`src/rtl/tpu_isa_pkg.sv`:
```
// Shared TPU instruction format: field widths and packed instruction layout.
// Used by the fetch buffer and the instruction decoder.
package tpu_isa_pkg;

    localparam int unsigned OPCODE_WIDTH               = 8;
    localparam int unsigned FLAG_WIDTH                 = 8;
    localparam int unsigned LENGTH_WIDTH               = 8;
    localparam int unsigned HOST_MEMORY_ADDRESS_WIDTH  = 64;
    localparam int unsigned LOCAL_MEMORY_ADDRESS_WIDTH = 24;

    localparam int unsigned INSTRUCTION_WIDTH = OPCODE_WIDTH + FLAG_WIDTH + LENGTH_WIDTH
                                              + HOST_MEMORY_ADDRESS_WIDTH
                                              + LOCAL_MEMORY_ADDRESS_WIDTH;

    // MSB to LSB: opcode, flags, length, host_addr, local_addr.
    typedef struct packed {
        logic [OPCODE_WIDTH-1:0]               opcode;
        logic [FLAG_WIDTH-1:0]                 flags;
        logic [LENGTH_WIDTH-1:0]               length;
        logic [HOST_MEMORY_ADDRESS_WIDTH-1:0]  host_addr;
        logic [LOCAL_MEMORY_ADDRESS_WIDTH-1:0] local_addr;
    } instruction_t;

endpackage

```
`src/rtl/sync_fifo.sv`:
```
// Single-clock FIFO with occupancy count, synchronous flush and async active-low reset.
// Read data is a combinational view of the head slot, forced to zero while empty.
module sync_fifo #(
    parameter int unsigned WIDTH = 32,
    parameter int unsigned DEPTH = 8,
    localparam int unsigned PTR_W = $clog2(DEPTH),
    localparam int unsigned CNT_W = $clog2(DEPTH + 1)
) (
    input  logic             clk,
    input  logic             rst_n,
    input  logic             flush,
    input  logic             push,
    input  logic [WIDTH-1:0] push_data,
    input  logic             pop,
    output logic [WIDTH-1:0] pop_data,
    output logic [CNT_W-1:0] count,
    output logic             full,
    output logic             empty
);

    logic [WIDTH-1:0] mem_q [DEPTH];
    logic [PTR_W-1:0] wr_ptr_q, wr_ptr_d;
    logic [PTR_W-1:0] rd_ptr_q, rd_ptr_d;
    logic [CNT_W-1:0] count_q, count_d;
    logic             push_en;
    logic             pop_en;

    assign full    = (count_q == CNT_W'(DEPTH));
    assign empty   = (count_q == '0);
    assign push_en = push && !full && !flush;
    assign pop_en  = pop && !empty && !flush;

    always_comb begin
        wr_ptr_d = wr_ptr_q;
        rd_ptr_d = rd_ptr_q;
        count_d  = count_q;
        if (flush) begin
            wr_ptr_d = '0;
            rd_ptr_d = '0;
            count_d  = '0;
        end else begin
            if (push_en) begin
                wr_ptr_d = wr_ptr_q + 1'b1;
            end
            if (pop_en) begin
                rd_ptr_d = rd_ptr_q + 1'b1;
            end
            unique case ({push_en, pop_en})
                2'b10:   count_d = count_q + 1'b1;
                2'b01:   count_d = count_q - 1'b1;
                default: count_d = count_q;
            endcase
        end
    end

    always_ff @(posedge clk or negedge rst_n) begin
        if (!rst_n) begin
            wr_ptr_q <= '0;
            rd_ptr_q <= '0;
            count_q  <= '0;
        end else begin
            wr_ptr_q <= wr_ptr_d;
            rd_ptr_q <= rd_ptr_d;
            count_q  <= count_d;
        end
    end

    // Storage is deliberately unreset; the empty mask below hides stale contents.
    always_ff @(posedge clk) begin
        if (push_en) begin
            mem_q[wr_ptr_q] <= push_data;
        end
    end

    assign pop_data = empty ? '0 : mem_q[rd_ptr_q];
    assign count    = count_q;

endmodule

```
`src/rtl/instr_fetch_buffer.sv`:
```
// Assembles narrow host beats (LSB beat first) into full instruction words and queues
// them for the decoder behind a valid/ready handshake.
module instr_fetch_buffer #(
    parameter int unsigned OPCODE_WIDTH               = 8,
    parameter int unsigned FLAG_WIDTH                 = 8,
    parameter int unsigned LENGTH_WIDTH               = 8,
    parameter int unsigned HOST_MEMORY_ADDRESS_WIDTH  = 64,
    parameter int unsigned LOCAL_MEMORY_ADDRESS_WIDTH = 24,
    parameter int unsigned HOST_DATA_WIDTH            = 32,
    parameter int unsigned FIFO_DEPTH                 = 8,
    localparam int unsigned INSTRUCTION_WIDTH = OPCODE_WIDTH + FLAG_WIDTH + LENGTH_WIDTH
                                              + HOST_MEMORY_ADDRESS_WIDTH
                                              + LOCAL_MEMORY_ADDRESS_WIDTH,
    localparam int unsigned BEATS = (INSTRUCTION_WIDTH + HOST_DATA_WIDTH - 1) / HOST_DATA_WIDTH,
    localparam int unsigned CNT_W = $clog2(FIFO_DEPTH + 1)
) (
    input  logic                         clk,
    input  logic                         rst_n,
    input  logic                         flush,
    input  logic [HOST_DATA_WIDTH-1:0]   host_wdata,
    input  logic                         host_wvalid,
    output logic                         host_wready,
    output logic [INSTRUCTION_WIDTH-1:0] instr_data,
    output logic                         instr_valid,
    input  logic                         instr_ready,
    output logic [CNT_W-1:0]             fifo_count
);

    import tpu_isa_pkg::*;

    localparam int unsigned HDW    = HOST_DATA_WIDTH;
    localparam int unsigned BEAT_W = (BEATS > 1) ? $clog2(BEATS) : 1;

    logic [BEAT_W-1:0]         beat_cnt_q, beat_cnt_d;
    // Holds beats 0..BEATS-2; the final beat goes straight from the bus into the FIFO.
    logic [(BEATS-1)*HDW-1:0]  asm_q, asm_d;
    logic [BEATS*HDW-1:0]      full_word;
    logic                      last_beat;
    logic                      beat_acc;
    logic                      push;
    logic                      pop;
    logic                      fifo_full;
    logic                      fifo_empty;

    assign last_beat   = (beat_cnt_q == BEAT_W'(BEATS - 1));
    assign host_wready = !last_beat || !fifo_full;
    assign beat_acc    = host_wvalid && host_wready && !flush;
    assign push        = beat_acc && last_beat;
    assign pop         = instr_valid && instr_ready;
    assign full_word   = {host_wdata, asm_q};

    if (BEATS * HDW > INSTRUCTION_WIDTH) begin : g_pad
        logic unused_pad;
        assign unused_pad = ^full_word[BEATS*HDW-1:INSTRUCTION_WIDTH];
    end

    always_comb begin
        beat_cnt_d = beat_cnt_q;
        asm_d      = asm_q;
        if (flush) begin
            beat_cnt_d = '0;
            asm_d      = '0;
        end else if (beat_acc) begin
            if (last_beat) begin
                beat_cnt_d = '0;
            end else begin
                beat_cnt_d = beat_cnt_q + 1'b1;
                for (int k = 0; k < int'(BEATS) - 1; k++) begin
                    if (beat_cnt_q == BEAT_W'(k)) begin
                        asm_d[k*HDW +: HDW] = host_wdata;
                    end
                end
            end
        end
    end

    always_ff @(posedge clk or negedge rst_n) begin
        if (!rst_n) begin
            beat_cnt_q <= '0;
            asm_q      <= '0;
        end else begin
            beat_cnt_q <= beat_cnt_d;
            asm_q      <= asm_d;
        end
    end

    sync_fifo #(
        .WIDTH (INSTRUCTION_WIDTH),
        .DEPTH (FIFO_DEPTH)
    ) u_fifo (
        .clk       (clk),
        .rst_n     (rst_n),
        .flush     (flush),
        .push      (push),
        .push_data (full_word[INSTRUCTION_WIDTH-1:0]),
        .pop       (pop),
        .pop_data  (instr_data),
        .count     (fifo_count),
        .full      (fifo_full),
        .empty     (fifo_empty)
    );

    assign instr_valid = !fifo_empty;

endmodule

```
`config.mk`:
```
export PLATFORM = ihp-sg13g2
export DESIGN_NAME = instr_fetch_buffer
export DESIGN_NICKNAME = d
export VERILOG_FILES = /design/src/rtl/tpu_isa_pkg.sv /design/src/rtl/sync_fifo.sv /design/src/rtl/instr_fetch_buffer.sv
export SDC_FILE = /design/constraint.sdc
export NUM_CORES = 1
export LEC_CHECK = 0
export ABC_AREA = 1
export BUFFER_PORTS_ARGS = -buffer_cell sg13g2_buf_1
export CORE_MARGIN = 20
export CORE_UTILIZATION = 35
export DETAILED_ROUTE_END_ITERATION = 10
export SLEW_MARGIN = 20
export SYNTH_ARGS = -nofsm -noshare
export SYNTH_HDL_FRONTEND = slang
export SYNTH_SLANG_ARGS = --single-unit
```
`constraint.sdc`:
```
create_clock -name clk -period 1.7 [get_ports clk]
set_clock_uncertainty 0.15 [all_clocks]
set_input_delay 0.17 -clock clk [delete_from_list [all_inputs] [get_ports clk]]
set_output_delay 0.17 -clock clk [all_outputs]
set_load 0.005 [all_outputs]
```
After elaboration in Yosys (flattened, before gate mapping) --
Memories as Yosys holds them, arrays and structs flattened. Index checks and enable logic that the tools add are counted.
Cells by class: reductions and logical operators 25, muxes and demuxes 18, add/sub/neg operators 5, eq/ne operators 7
Operators with widths (count):
- $mux 96 | 3
- $mux 112 | 1
- $mux 32 | 3
- $mux 3 | 4
- $reduce_bool 2->1 | 6
- $reduce_and 3->1 | 3
- $logic_and 1x1->1 | 8
- $pmux 4 s2 | 1
- $add 3x1->3 const B | 2
- $eq 2x2->1 const B | 3
- $mux 2 | 3
- $add 4x1->4 const B | 1
- $eq 2x1->1 const B | 2
- $eq 4x4->1 const B | 1
- $logic_not 1->1 | 4
- $logic_not 4->1 | 1
- $mux 4 | 1
- $sub 4x1->4 const B | 1
- $reduce_bool 3->1 | 1
- $add 2x1->2 const B | 1
- $logic_not 2->1 | 1
- $mux 1 | 2
- $ne 2x2->1 const B | 1
- $logic_or 1x1->1 | 1
Word-level totals: bits in writable memories 896, input bits 37, memories kept 1, output and inout port bits 118, logic and storage cells 63, flip-flop bits (word level) 108
Memories:
- u_fifo.mem_q | depth 8, bits a word 112, read ports 1, clocked after Yosys merged registers in 0, wr ports 1, line sync_fifo.sv:21 | logic [WIDTH-1:0] mem_q [DEPTH];

Logic depth before layout (Yosys ltp) --
Gate-level depths: netlist of run 1.
depth in word-level cells 11, mapped depth 15, gate-level depth less buffers 11

Modules after synthesis --
Synthesis of run 1 repeated with hierarchy kept, for this count alone.
Second synthesis, totals: cell total of the unflattened synthesis 5040, area, all modules 87864.2 um^2
By module, submodules not included:
- sync_fifo | sequential area each 44383.9 um^2, area an instance 79681.2 um^2, cells each 4572, instances 1
- instr_fetch_buffer | sequential area each 4800.9 um^2, area an instance 8182.9 um^2, cells each 468, instances 1

Worst setup path after synthesis of run 1 --
Ideal clock, no wire load.
path kind reg2reg, start register u_fifo.count_q[0], in the netlist u_fifo.count[0], end memory u_fifo.mem_q[0][10] (netlist name), stages on the path, launching flop included 14, slack 0.303 ns, clock period less this slack 1.397 ns, setup time 0.128 ns, required time 1.422 ns, arrival 1.120 ns, buffers on the path 5, path through dfrbpq_1 buf_8 nor3_2 nand2_2 nand3_1 buf_4 nor2_2 inv_2 nor2_2 nand3_1 buf_4 buf_16 buf_8 o21ai_1
On the way: word-level cells in the longest chain between the ends 10
Ends and longest elaborated chain:
- from (decl) | line sync_fifo.sv:24 | logic [CNT_W-1:0] count_q, count_d;
- from (signal assigned) | line sync_fifo.sv:64 | count_q <= count_d;
- $eq 4x4->1 | line sync_fifo.sv:28 | assign full = (count_q == CNT_W'(DEPTH));
- $logic_not 1->1 | line instr_fetch_buffer.sv:46 | assign host_wready = !last_beat || !fifo_full;
- $logic_or 1x1->1 | line instr_fetch_buffer.sv:46
- named net host_wready | line instr_fetch_buffer.sv:22 | output logic host_wready,
- $logic_and 1x1->1 (2 in series) | line instr_fetch_buffer.sv:47 | assign beat_acc = host_wvalid && host_wready && !flush;
- $logic_and 1x1->1 | line instr_fetch_buffer.sv:48 | assign push = beat_acc && last_beat;
- $logic_and 1x1->1 (2 in series) | line sync_fifo.sv:30 | assign push_en = push && !full && !flush;
- $mux 1 | line sync_fifo.sv:70 | if (push_en) begin
- $mux 1 (not written as such) | line sync_fifo.sv:71 | mem_q[wr_ptr_q] <= push_data;
- to (decl) | line sync_fifo.sv:21
The timed path passes the listed nets, and every way through them passes these cells.

Worst setup path in the final report of run 1 --
start register u_fifo.rd_ptr_q[0], end output port instr_data[13]
On the way: word-level cells in the longest chain between the ends 2
Ends and longest elaborated chain:
- from (decl) | line sync_fifo.sv:23 | logic [PTR_W-1:0] rd_ptr_q, rd_ptr_d;
- from (signal assigned) | line sync_fifo.sv:63 | rd_ptr_q <= rd_ptr_d;
- $mem_v2 8x112
- $mux 112 | line sync_fifo.sv:75 | assign pop_data = empty ? '0 : mem_q[rd_ptr_q];
- to (decl) | line instr_fetch_buffer.sv:23 | output logic [INSTRUCTION_WIDTH-1:0] instr_data,
Every way passes these cells.

==> results summary, run 1 <==
The detailed-route wire length is 197000 um. The cell count after synthesis is 4941. The data arrival time of the worst path is 1540 ps. In the final design database the tool counted 6807 nets. The height of the die came out at 530 um. For this run, design rule violations remaining after detail routing come to 0. The clock slew at the register clock pins of the worst setup and hold paths came out at 20 ps.

The standard-cell row count is 128. The static leakage came out at 8620 nW. The layout overhead on the synthesized area is 34.8%. For the worst-skew pair, the clock arrives at the later sink with an insertion delay of 430 ps. The number of placed instances with taps included is 6453. The run finished, with violations left.

The hold slack came out at 113 ps. The number of synthesis warnings came out at 1. The number of buffer and inverter instances along the worst setup path came out at 6. Synthesis inferred 1004 register bits.

The total grt overflow came out at 0. The share of the yosys chip area belonging to registers is 0.585. The highest fanout seen on the critical path is 8. The cell count of the worst hold path is 5. Of the available clock period, the critical path in the final layout requires 1.10. The required time of the critical path is 1380 ps. The worst setup slack before clock tree synthesis came out at -193 ps. The worst setup path is captured at an output port.

The maximum number of pins on one net before global-route repair is 17. The initial core utilization is 0.355. The number of max-fanout violations in the final report came out at 1. The number of maximum-capacitance constraint violations is 0. The max-slew violation count came out at 0.

The total CTS buffers came out at 175. The cell with the largest stage delay on the worst path is dfrbpq_2. The global-route wire length before repair is 286000 um. The library cells used most frequently in the layout, excluding fill and tap cells, are nand2_1, o21ai_1, dfrbpq_1, tiehi, nand3_1. The final non-filler cell total is 6771.

The H-tree level count is 5. The most common library cell in the layout ignoring fill and taps is nand2_1. Clock tree synthesis selected as its root buffer the cell buf_16. The path with the worst hold slack has its endpoint at asm_q[44]. 0 antenna diodes ended up in the layout.

The chip width is 530 um. The largest single stage delay on the critical path is 230 ps. The total power consumption of the routed design is 70.2 mW. The setup path with the least slack is of type flip-flop to output port. The starting DRC count in detailed routing came out at 1983. In this run the register-to-register setup slack is -150 ps.

The netlist area before placement is 84000 um^2. The endpoint of the worst register-to-register path is u_fifo.mem_q[6][34]. The final critical-path required period came out at 1860 ps.

The overall die area is 281000 um^2. In this run the critical register-to-register path is launched from u_fifo.count[0]. The headroom to the max-slew limit came out at 0.842. The routed wire length per instance came out at 29.1 um.

The worst hold path belongs to the class input port to flip-flop. The number of endpoints with negative hold slack in the final report was 0. The aggregate global-route resource usage is 0.0865. The number of antenna violations at the first check in global routing came to 1. After routing, the total negative slack on setup checks comes to -26970 ps.

The number of different library cells in the post-synthesis netlist came out at 28. The most numerous cell type found on the critical path is buf_16. The count of endpoints failing setup in the final report came out at 465.

The placed instances occupy a cell area of 95800 um^2. The detailed-route via count came out at 39166. The mean number of vias per cell is 5.78. The share of the core filled with cells came out at 0.478.

Setup repair after global routing could not meet its margin everywhere. The CTS tree is built. The worst setup path is launched from a flip-flop.

In the post-route analysis, the smallest setup slack over all paths is -164 ps. The final reports fail on fanout limit, setup timing. Power spread over the standard cell area amounts to 620 nW/um^2.

The peak ir drop on the vdd network came out at 44.0 mV. The estimated wirelength of the detail-placed design is 146000 um. The number of primary I/O pins came out at 155.

The clock drives 1004 sinks. Traced cell by cell, the critical path runs through buf_8 -> buf_8 -> buf_16 -> buf_16 -> buf_16 -> nand2b_1 -> nand3_1 -> nand3_1 -> and3_1 -> buf_2. The number of detailed-routing iterations run before antenna repair came out at 4. The average size of a mapped cell came out at 17.0 um^2. The via count of the first global-routing pass is 39255.

The finished layout cell area came out at 113000 um^2. The depth of the worst register-to-register path came out at 14. In this run the standard cell core region covers 237000 um^2. Tap insertion was completed with 0 tapcells. Static timing analysis puts the maximum clock frequency at 536 MHz.

The layout cell share with drive strength beyond 1 came out at 0.150. The count of buffers from port buffering came out at 154. At the pin with the least slew margin, the transition time is 395 ps. The buffer depth of the longest clock path is 4. The remaining antenna violation count after routing is 0.

The cell class contributing the biggest share of worst-path delay is buffers and inverters. In this run the most critical hold path is launched from host_wdata[12]. The final RePlAce weighted congestion came out at 0.489.
-- worst reg2reg max path, stage delays in order, from the launching register on --
cell,delay [ps]
dfrbpq_2,190
buf_2,110
nor3_2,60
nand2_2,40
nand3_1,140
nor2_2,100
inv_2,50
nor2_2,100
buf_1,120
nand2_2,120
buf_8,140
buf_4,100
buf_2,100
buf_2,120
o21ai_1,100
-- worst max path at each step --
stage,from,end,slack (ps),depth (start not counted)
after floorplan,u_fifo.count[0],u_fifo.mem_q[0][10],300,13
after global placement,u_fifo.count[0],u_fifo.mem_q[5][107],6,11
after detailed placement,u_fifo.count[0],u_fifo.mem_q[3][100],-190,12
after CTS,u_fifo.rd_ptr_q[0],instr_data[55],-300,10
after global routing,u_fifo.rd_ptr_q[0],instr_data[55],-360,10
final,u_fifo.rd_ptr_q[0],instr_data[13],-160,10
-- final cells by class --
cell class                      instances  area, um^2
Inverter                              134         751
Clock buffer                          177        8030
Clock inverter                          1        10.9
Sequential cell                      1004       49200
Tie cell                              896        6500
Fill cell                           13288      124000
Timing Repair Buffer                 1153       18900
Multi-Input combinational cell       3406       29900
-- logic make-up after synthesis --
| group | count (synthesis) | synth area share |
|---|---|---|
| simple gates | 2167 | 0.215 |
| compound gates | 1237 | 0.137 |
| flops | 1004 | 0.585 |
| buf+inv | 530 | 0.0626 |
| xor+xnor | 2 | 0.000346 |
| other cells | 1 | 0.0000864 |
-- where the power goes --
part,internal [mW],switching [mW]
clock network,15.2,7.47
logic,7.46,7.36
registers,32.6,0.142
total,55.2,15.0
-- flip-flops by register name (all words and copies together) (netlist names) --
| name | count |
|---|---|
| asm_q | 96 |
| beat_cnt_q | 2 |
| u_fifo.count | 4 |
| u_fifo.mem_q | 896 |
| u_fifo.rd_ptr_q | 3 |
| u_fifo.wr_ptr_q | 3 |
-- Yosys cell counts --
master    count  share of area
nor3_1        6        0.00065
xnor2_1       2        0.00035
buf_2        92         0.0099
nor2b_2       1        0.00015
nor2_2        3        0.00039
buf_4        93          0.016
buf_1       164          0.014
tiehi         1       0.000086
nand3b_1      1        0.00015
buf_8        45          0.013
or2_1         1        0.00011
nand2_1    1094          0.094
dfrbpq_1   1004           0.59
nand2b_1    448          0.048
nand3_1     450          0.049
inv_2         2        0.00017
nor2_1       30         0.0026
nor2b_1      17         0.0018
o21ai_1    1004           0.11
a21oi_1      87         0.0094
and3_1      112          0.017
a221oi_1      2        0.00035
a22oi_1     144          0.019
nor3_2        1        0.00019
buf_16        2         0.0011
inv_1       132         0.0086
nand4_1       1        0.00013
nand2_2       2        0.00026
-- what timing repair did --
| action | CTS | global route |
|---|---|---|
| pin swaps | 134 | 136 |
| endpoints found under the setup margin | 156 | 632 |
| hold buffers | 28 | 2 |
| resized for setup | 467 | 563 |
| setup buffers | 39 | 85 |
| endpoints found under the hold margin | 131 | 2 |
-- layer usage --
metal | wire [um] | GRT usage | up-vias
Metal5 | 59 | 0 | -
Metal4 | 5990 | 0.00172 | 6
Metal1 | - | - | 20246
Metal3 | 89700 | 0.148 | 819
Metal2 | 101000 | 0.201 | 18095
No activity file was read; power rests on OpenSTA's default activity.
==> run 2: changes to the inputs <==
Settings changed: ABC_AREA 1 to unset, CAP_MARGIN set to 20.
==> run 2 against run 1 <==
- the run still ends with fanout limit, setup timing unresolved
- power decreased by 17%
- setup slack lost 140 ps
- critical path type unchanged
- clock power about the same
- largest cell class unchanged
- critical endpoint is now instr_data[85]
==> results summary, run 2 <==
The share of the synthesized area in the top cell type came to 0.586 (was 0.585). The number of detailed-routing iterations run before antenna repair came out at 4 (unchanged). The cell count of the worst hold path came out at 2 (was 5).

The cell chosen for the clock root is buf_16 (unchanged). The largest register by flop count is u_fifo.mem_q (unchanged). Commonest cells in the netlist: dfrbpq_1, mux2_1, mux4_1, nand2_1, buf_1 (was nand2_1, dfrbpq_1, o21ai_1, nand3_1, nand2b_1). The maximum number of pins on one net before global-route repair is 17 (unchanged). The finished layout cell area came to 104000 um^2 (was 113000 um^2). The aggregate global-route resource usage came out at 0.0749 (was 0.0865). The detailed-route wire length was 165000 um (was 197000 um). The uppermost layer routed is Metal5 (unchanged). The final cycle utilization of the critical path came out at 1.18 (was 1.10). The length of routed wiring on Metal2 came out at 83000 um (was 101000 um). The number of tap instances was 0 (unchanged).

The average size of a mapped cell is 27.4 um^2 (was 17.0 um^2). The number of max-fanout violations in the final report was 1 (unchanged). The count of unresolved DRC violations after routing is 0 (unchanged). The cell count after synthesis is 3069 (was 4941). The number of primary I/O pins came out at 155 (unchanged).

The sink count of the clock tree came to 1004 (unchanged). The number of maximum-capacitance constraint violations came to 0 (unchanged). The endpoint of the worst register-to-register path is u_fifo.mem_q[7][108] (was u_fifo.mem_q[6][34]). The number of endpoints with negative hold slack in the final report came out at 0 (unchanged). The final RePlAce weighted congestion came out at 0.481 (was 0.489). The max-slew violation count is 0 (unchanged).

The data arrival time of the worst path came out at 1680 ps (was 1540 ps). The post-synthesis register bit count came out at 1004 (unchanged). The number of flip-flops in the largest register came out at 896 (unchanged). The total grt overflow is 0 (unchanged).

Violated checks: fanout limit, setup timing (unchanged). The chip width came out at 530 um (about the same). The total power consumption of the routed design was 58.1 mW (was 70.2 mW). The startpoint of the most critical register-to-register path is u_fifo.count[3] (was u_fifo.count[0]). The most instantiated library cell after synthesis is dfrbpq_1 (was nand2_1). The timing-limited maximum frequency is 499 MHz (was 536 MHz). The detailed-route via count came out at 26950 (was 39166). The worst setup path endpoint is instr_data[85] (was instr_data[13]).

The endpoint type of the worst setup path is an output port (unchanged). The via count of the first global-routing pass came to 30007 (was 39255). The standard-cell row count came to 128 (unchanged). The setup TNS is -27840 ps (was -26970 ps). The static leakage came out at 9130 nW (was 8620 nW).

The number of different library cells in the post-synthesis netlist came out at 33 (was 28). Crit-path cells: nor4_2 -> buf_2 -> inv_4 -> and2_2 -> buf_16 -> buf_16 -> buf_1 -> a22oi_1 -> buf_2 -> inv_2 -> buf_2 (was buf_8 -> buf_8 -> buf_16 -> buf_16 -> buf_16 -> nand2b_1 -> nand3_1 -> nand3_1 -> and3_1 -> buf_2). The placeable core region came out at 237000 um^2 (about the same). The peak ir drop on the vdd network came to 14.2 mV (was 44.0 mV). The initial core utilization is 0.355 (about the same). The netlist area before placement is 83900 um^2 (was 84000 um^2). The hold slack is 134 ps (was 113 ps). The library cell appearing most often on the critical path is buf_2 (was buf_16). The final critical-path required period came to 2000 ps (was 1860 ps). Outcome: finished with violations (unchanged). The type of the worst setup path is flip-flop to output port (unchanged). The global-route wire length before repair is 242000 um (was 286000 um). The remaining antenna violation count after routing came out at 0 (unchanged). The share of the core filled with cells came out at 0.438 (was 0.478). The origin of the worst setup path is u_fifo.count[1] (was u_fifo.rd_ptr_q[0]). The nature of the critical path startpoint was a flip-flop (unchanged). The headroom to the max-slew limit came out at 0.840 (was 0.842). The slew at the pin closest to its max-slew limit is 402 ps (was 395 ps). The cell with the largest stage delay on the worst path was dfrbpq_2 (unchanged). The buffer depth of the longest clock path was 4 (unchanged). Commonest cells after routing, fill and taps aside: dfrbpq_1, mux2_1, tiehi, buf_1, mux4_1 (was nand2_1, o21ai_1, dfrbpq_1, tiehi, nand3_1). The worst hold-check path type is flip-flop to flip-flop (was input port to flip-flop). The antenna diode count is 0 (unchanged).

The fill cell total of the finished layout came out at 13133 (was 13288). The depth of the worst register-to-register path came to 9 (was 14). The later-pin clock latency in the skew report came out at 430 ps (about the same).

The highest fanout seen on the critical path is 7 (was 8). The number of antenna violations at the first check in global routing came out at 1 (unchanged). The count of endpoints failing setup in the final report was 170 (was 465). The amount of wire on Metal3 after detailed routing came out at 80100 um (was 89700 um). The placed standard-cell area is 93000 um^2 (was 95800 um^2). The starting DRC count in detailed routing came out at 1061 (was 1983). The required time of the critical path is 1380 ps (about the same). The mean number of vias per cell is 5.91 (was 5.78).

The routed wire length per instance came out at 36.2 um (was 29.1 um). Top cells by area in the synthesized netlist: dfrbpq_1, mux2_1, mux4_1, buf_8, nand2_1 (was dfrbpq_1, o21ai_1, nand2_1, nand3_1, nand2b_1). The dominant cell type by area after synthesis is dfrbpq_1 (unchanged). The most common library cell in the layout ignoring fill and taps is dfrbpq_1 (was nand2_1). The clock slew at the register clock pins of the worst setup and hold paths came out at 20 ps (about the same). The routed length on Metal4 came out at 1690 um (was 5990 um). The overall die area came to 281000 um^2 (about the same). Setup repair after global routing missed its margin: true (unchanged). The height of the die is 530 um (about the same).

The worst stage delay on the critical path came to 190 ps (was 230 ps). The estimated wirelength of the detail-placed design came out at 124000 um (was 146000 um). The final worst-path setup slack is -304 ps (was -164 ps). The power density of the placed cells came to 561 nW/um^2 (was 620 nW/um^2). The H-tree level count is 5 (unchanged). The count of buffers from port buffering came to 154 (unchanged). The flip-flop cell with the highest count after synthesis is dfrbpq_1 (unchanged). The share of the yosys chip area belonging to registers came out at 0.586 (was 0.585).

The number of nets at the end of the flow is 4594 (was 6807). The number of synthesis warnings is 1 (unchanged). The layout cell share with drive strength beyond 1 came out at 0.137 (was 0.150). The CTS tree is built (unchanged).

The register-to-register setup slack is -60 ps (was -150 ps). The layout overhead on the synthesized area is 23.3% (was 34.8%). The total CTS buffers came to 175 (unchanged).
[run 2: cell count changes in the layout (fill, tap and decap cells not counted), moves of 224 or more]
cell	change
mux2_1	+898
mux4_1	+224
nand2_1	-861
nand2b_1	-412
nand3_1	-445
o21ai_1	-970
[run 2: timing repair]
action / in CTS / in global routing
resized for setup: 219 / 60
pin swaps: 46 / 44
gates cloned: 0 / 0
hold buffers: 36 / 0
setup buffers: 17 / 16
endpoints found under the setup margin: 152 / 772
endpoints found under the hold margin: 113 / 0
[run 2: cells by family after synthesis]
kind of cell / Yosys count / synth area share
mux: 1122 / 0.296
flops: 1004 / 0.586
other cells: 1 / 0.0000865
simple gates: 256 / 0.0242
compound gates: 222 / 0.0267
buf+inv: 458 / 0.0663
xor+xnor: 6 / 0.00104
[run 2: where the power goes]
group	internal (mW)	total [mW]	switching (mW)
Combinational	1.67	2.97	1.30
Sequential	32.4	32.5	0.106
Clock	15.2	22.6	7.39
[run 2: layout make-up]
class,count,area [um^2],share of cell area
clock inverters,1,5.44,0.0000526
flip-flops and latches,1004,49200,0.475
repair buffers,758,9900,0.0956
multi-input cells,1606,29200,0.282
clock buffers,178,8050,0.0778
tie cells,896,6500,0.0628
inverters,116,693,0.00669
[run 2: how the worst min path moves through the flow]
stage / startpoint / endpoint / slack [ps]
floorplan: rst_n / asm_q[0] / 120
global placement: asm_q[13] / asm_q[13] / 120
detailed placement: asm_q[28] / asm_q[28] / 130
CTS: rst_n / asm_q[24] / 100
global route: rst_n / asm_q[24] / 40
finish: asm_q[4] / asm_q[4] / 130
[run 2: critical path, delay by kind of cell (launching register included)]
family          cells  cell delay, ps
buf+inv             8             670
simple gates        2             290
flops               1             190
compound gates      1             100
[run 2: layer usage]
layer	global-route usage	up-vias
Metal4	0.000691	14
Metal1	-	14157
Metal2	0.169	12527
Metal3	0.133	252
Metal5	0	-
[run 2: through the flow]
stage               instances  setup slack, ps
floorplan                3964              335
global placement         4313             17.4
detailed placement       4314             -187
CTS                      4546             -391
global route             4559             -562
finish                   4559             -304
==> run 3: changes to the inputs <==
--- a/constraint.sdc
+++ b/constraint.sdc
@@ -4,2 +4,2 @@
 set_output_delay 0.17 -clock clk [all_outputs]
-set_load 0.005 [all_outputs]
+set_load 0.1 [all_outputs]
==> run 3 against run 2 <==
- the run still ends with fanout limit, setup timing unresolved
- clock-buffer cell count is 1 lower
- fmax fell by 1.1%
- final cell count rose by 0.35%
- non-clock buffer count rose by 17
- via count fell by 0.31%
- first-iteration DRC count is 7.5% lower
- register-to-register slack gained 140 ps
- largest power group unchanged
- highest routed layer is now Metal4
==> results summary, run 3 (synthesized netlist as in run 2, its figures left out) <==
The endpoint type of the worst setup path was an output port (unchanged). The static leakage came to 9020 nW (was 9130 nW). The global-route wire length before repair is 244000 um (was 242000 um).

The total CTS buffers came out at 175 (unchanged). The estimated wirelength of the detail-placed design came out at 124000 um (about the same). The layout cell share with drive strength beyond 1 came out at 0.170 (was 0.137). The number of primary I/O pins is 155 (unchanged). The placeable core region came out at 237000 um^2 (unchanged). The headroom to the max-slew limit was 0.828 (was 0.840).

The buffer depth of the longest clock path came out at 4 (unchanged). The sink count of the clock tree came out at 1004 (unchanged). The aggregate global-route resource usage came out at 0.0755 (was 0.0749).

The count of buffers from port buffering is 154 (unchanged). The setup TNS is -26940 ps (was -27840 ps). The antenna diode count is 0 (unchanged). The hold slack came out at 130 ps (was 134 ps).

The chip width is 530 um (unchanged). The H-tree level count came out at 5 (unchanged). The height of the die is 530 um (unchanged). The length of routed wiring on Metal2 is 84600 um (was 83000 um).

The number of endpoints with negative hold slack in the final report came out at 0 (unchanged). The clock slew at the register clock pins of the worst setup and hold paths is 30 ps (was 20 ps). The total grt overflow is 0 (unchanged). Commonest cells after routing, fill and taps aside: dfrbpq_1, mux2_1, tiehi, buf_16, buf_1 (was dfrbpq_1, mux2_1, tiehi, buf_1, mux4_1). Outcome: finished with violations (unchanged). The data arrival time of the worst path came out at 1710 ps (was 1680 ps).

The timing-limited maximum frequency came to 494 MHz (was 499 MHz). The number of max-fanout violations in the final report is 1 (unchanged). The worst hold-check path type is flip-flop to flip-flop (unchanged). The amount of wire on Metal3 after detailed routing is 79600 um (was 80100 um).

The startpoint of the most critical register-to-register path is u_fifo.count[2] (was u_fifo.count[3]). The detailed-route wire length is 166000 um (was 165000 um). The slew at the pin closest to its max-slew limit came out at 432 ps (was 402 ps).

The most common library cell in the layout ignoring fill and taps is dfrbpq_1 (unchanged). The number of placed instances with taps included is 4338 (was 4314). The largest register by flop count was u_fifo.mem_q (unchanged). The overall die area came out at 281000 um^2 (unchanged). The final worst-path setup slack came out at -326 ps (was -304 ps). The count of unresolved DRC violations after routing is 0 (unchanged). The maximum number of pins on one net before global-route repair is 17 (unchanged). The count of endpoints failing setup in the final report is 113 (was 170).

The remaining antenna violation count after routing is 0 (unchanged). The final non-filler cell total came to 4575 (was 4559). The standard-cell row count is 128 (unchanged). The initial core utilization was 0.355 (unchanged). The max-slew violation count is 0 (unchanged). The number of antenna violations at the first check in global routing came out at 0 (was 1). The starting DRC count in detailed routing is 981 (was 1061).

The origin of the worst setup path is u_fifo.count[1] (unchanged). The number of nets at the end of the flow is 4611 (was 4594). The type of the worst setup path is flip-flop to output port (unchanged). The routed length on Metal4 came to 1730 um (was 1690 um). The required time of the critical path came out at 1380 ps (about the same).

Violated checks: fanout limit, setup timing (unchanged). The nature of the critical path startpoint is a flip-flop (unchanged). The cell chosen for the clock root is buf_16 (unchanged). The number of maximum-capacitance constraint violations was 0 (unchanged). The worst setup path endpoint is instr_data[29] (was instr_data[85]). The detailed-route via count is 26866 (was 26950). The final critical-path required period came out at 2030 ps (was 2000 ps). The placed standard-cell area is 95800 um^2 (was 93000 um^2).

Setup repair after global routing missed its margin: true (unchanged). The power density of the placed cells is 541 nW/um^2 (was 561 nW/um^2). The endpoint of the worst register-to-register path is u_fifo.mem_q[7][7] (was u_fifo.mem_q[7][108]). The mean number of vias per cell came out at 5.87 (was 5.91). The number of tap instances is 0 (unchanged). The final RePlAce weighted congestion came out at 0.480 (was 0.481). The depth of the worst register-to-register path is 8 (was 9). The register-to-register setup slack is 80 ps (was -60 ps). The final cycle utilization of the critical path is 1.19 (was 1.18). The CTS tree is built (unchanged).

The number of detailed-routing iterations run before antenna repair came out at 5 (was 4). The via count of the first global-routing pass came out at 30188 (was 30007). The finished layout cell area came out at 108000 um^2 (was 104000 um^2).

The routed wire length per instance was 36.3 um (was 36.2 um). The layout overhead on the synthesized area came to 28.9% (was 23.3%). The later-pin clock latency in the skew report came to 410 ps (was 430 ps). The peak ir drop on the vdd network came to 14.2 mV (about the same). The number of flip-flops in the largest register is 896 (unchanged). The highest fanout seen on the critical path is 7 (unchanged).
==> run 3: worst min path at each step <==
stage | start | cells past startpoint | endpoint | slack [ps]
floorplan | rst_n | 0 | asm_q[0] | 120
global placement | asm_q[28] | 2 | asm_q[28] | 120
detailed placement | asm_q[8] | 2 | asm_q[8] | 120
CTS | asm_q[8] | 2 | asm_q[8] | 130
global route | asm_q[17] | 2 | asm_q[17] | 140
finish | asm_q[9] | 2 | asm_q[9] | 130
==> run 3: stage by stage <==
step	power [mW]	worst slack, ps	util
6_report	58.5	-326	0.457
5_1_grt	59.7	-518	0.457
4_1_cts	58.5	-442	0.452
3_5_place_dp	35.7	-42.0	0.405
3_3_place_gp	35.7	-65.9	0.405
2_1_floorplan	34.9	-130	-
==> run 3: worst max-delay path, cell delays in order (launching register included) <==
cell	delay, ps
dfrbpq_2	190
nor4_2	160
buf_2	120
nor2_2	50
buf_8	110
buf_8	90
buf_8	70
buf_16	80
buf_16	70
a22oi_1	180
inv_4	70
buf_16	100
==> run 3: what timing repair did <==
item / 4_1_cts / 5_1_grt
resized for setup: 196 / 91
pin swaps: 53 / 45
endpoints found under the hold margin: 118 / 0
setup endpoints to repair: 190 / 452
setup buffers: 21 / 15
hold buffers: 35 / 0
==> run 3: final cells by class <==
| type | count | area, um^2 |
|---|---|---|
| clock buffers | 177 | 8030 |
| clock inverters | 1 | 10.9 |
| fillers | 12773 | 128000 |
| inverters | 116 | 1280 |
| multi-input cells | 1606 | 29200 |
| flip-flops and latches | 1004 | 49200 |
| tie cells | 896 | 6500 |
| repair buffers | 775 | 14000 |
==> run 3: routing by layer <==
layer	vias up	share of wire	track usage
Metal5	-	0	0
Metal2	12493	0.51	0.172
Metal4	0	0.010	0.000500
Metal3	193	0.48	0.133
Metal1	14180	-	-
==> run 3: power by group <==
part	total (mW)	internal (mW)	switching [mW]
Combinational	3.37	1.82	1.54
Sequential	32.5	32.4	0.108
Clock	22.6	15.2	7.43
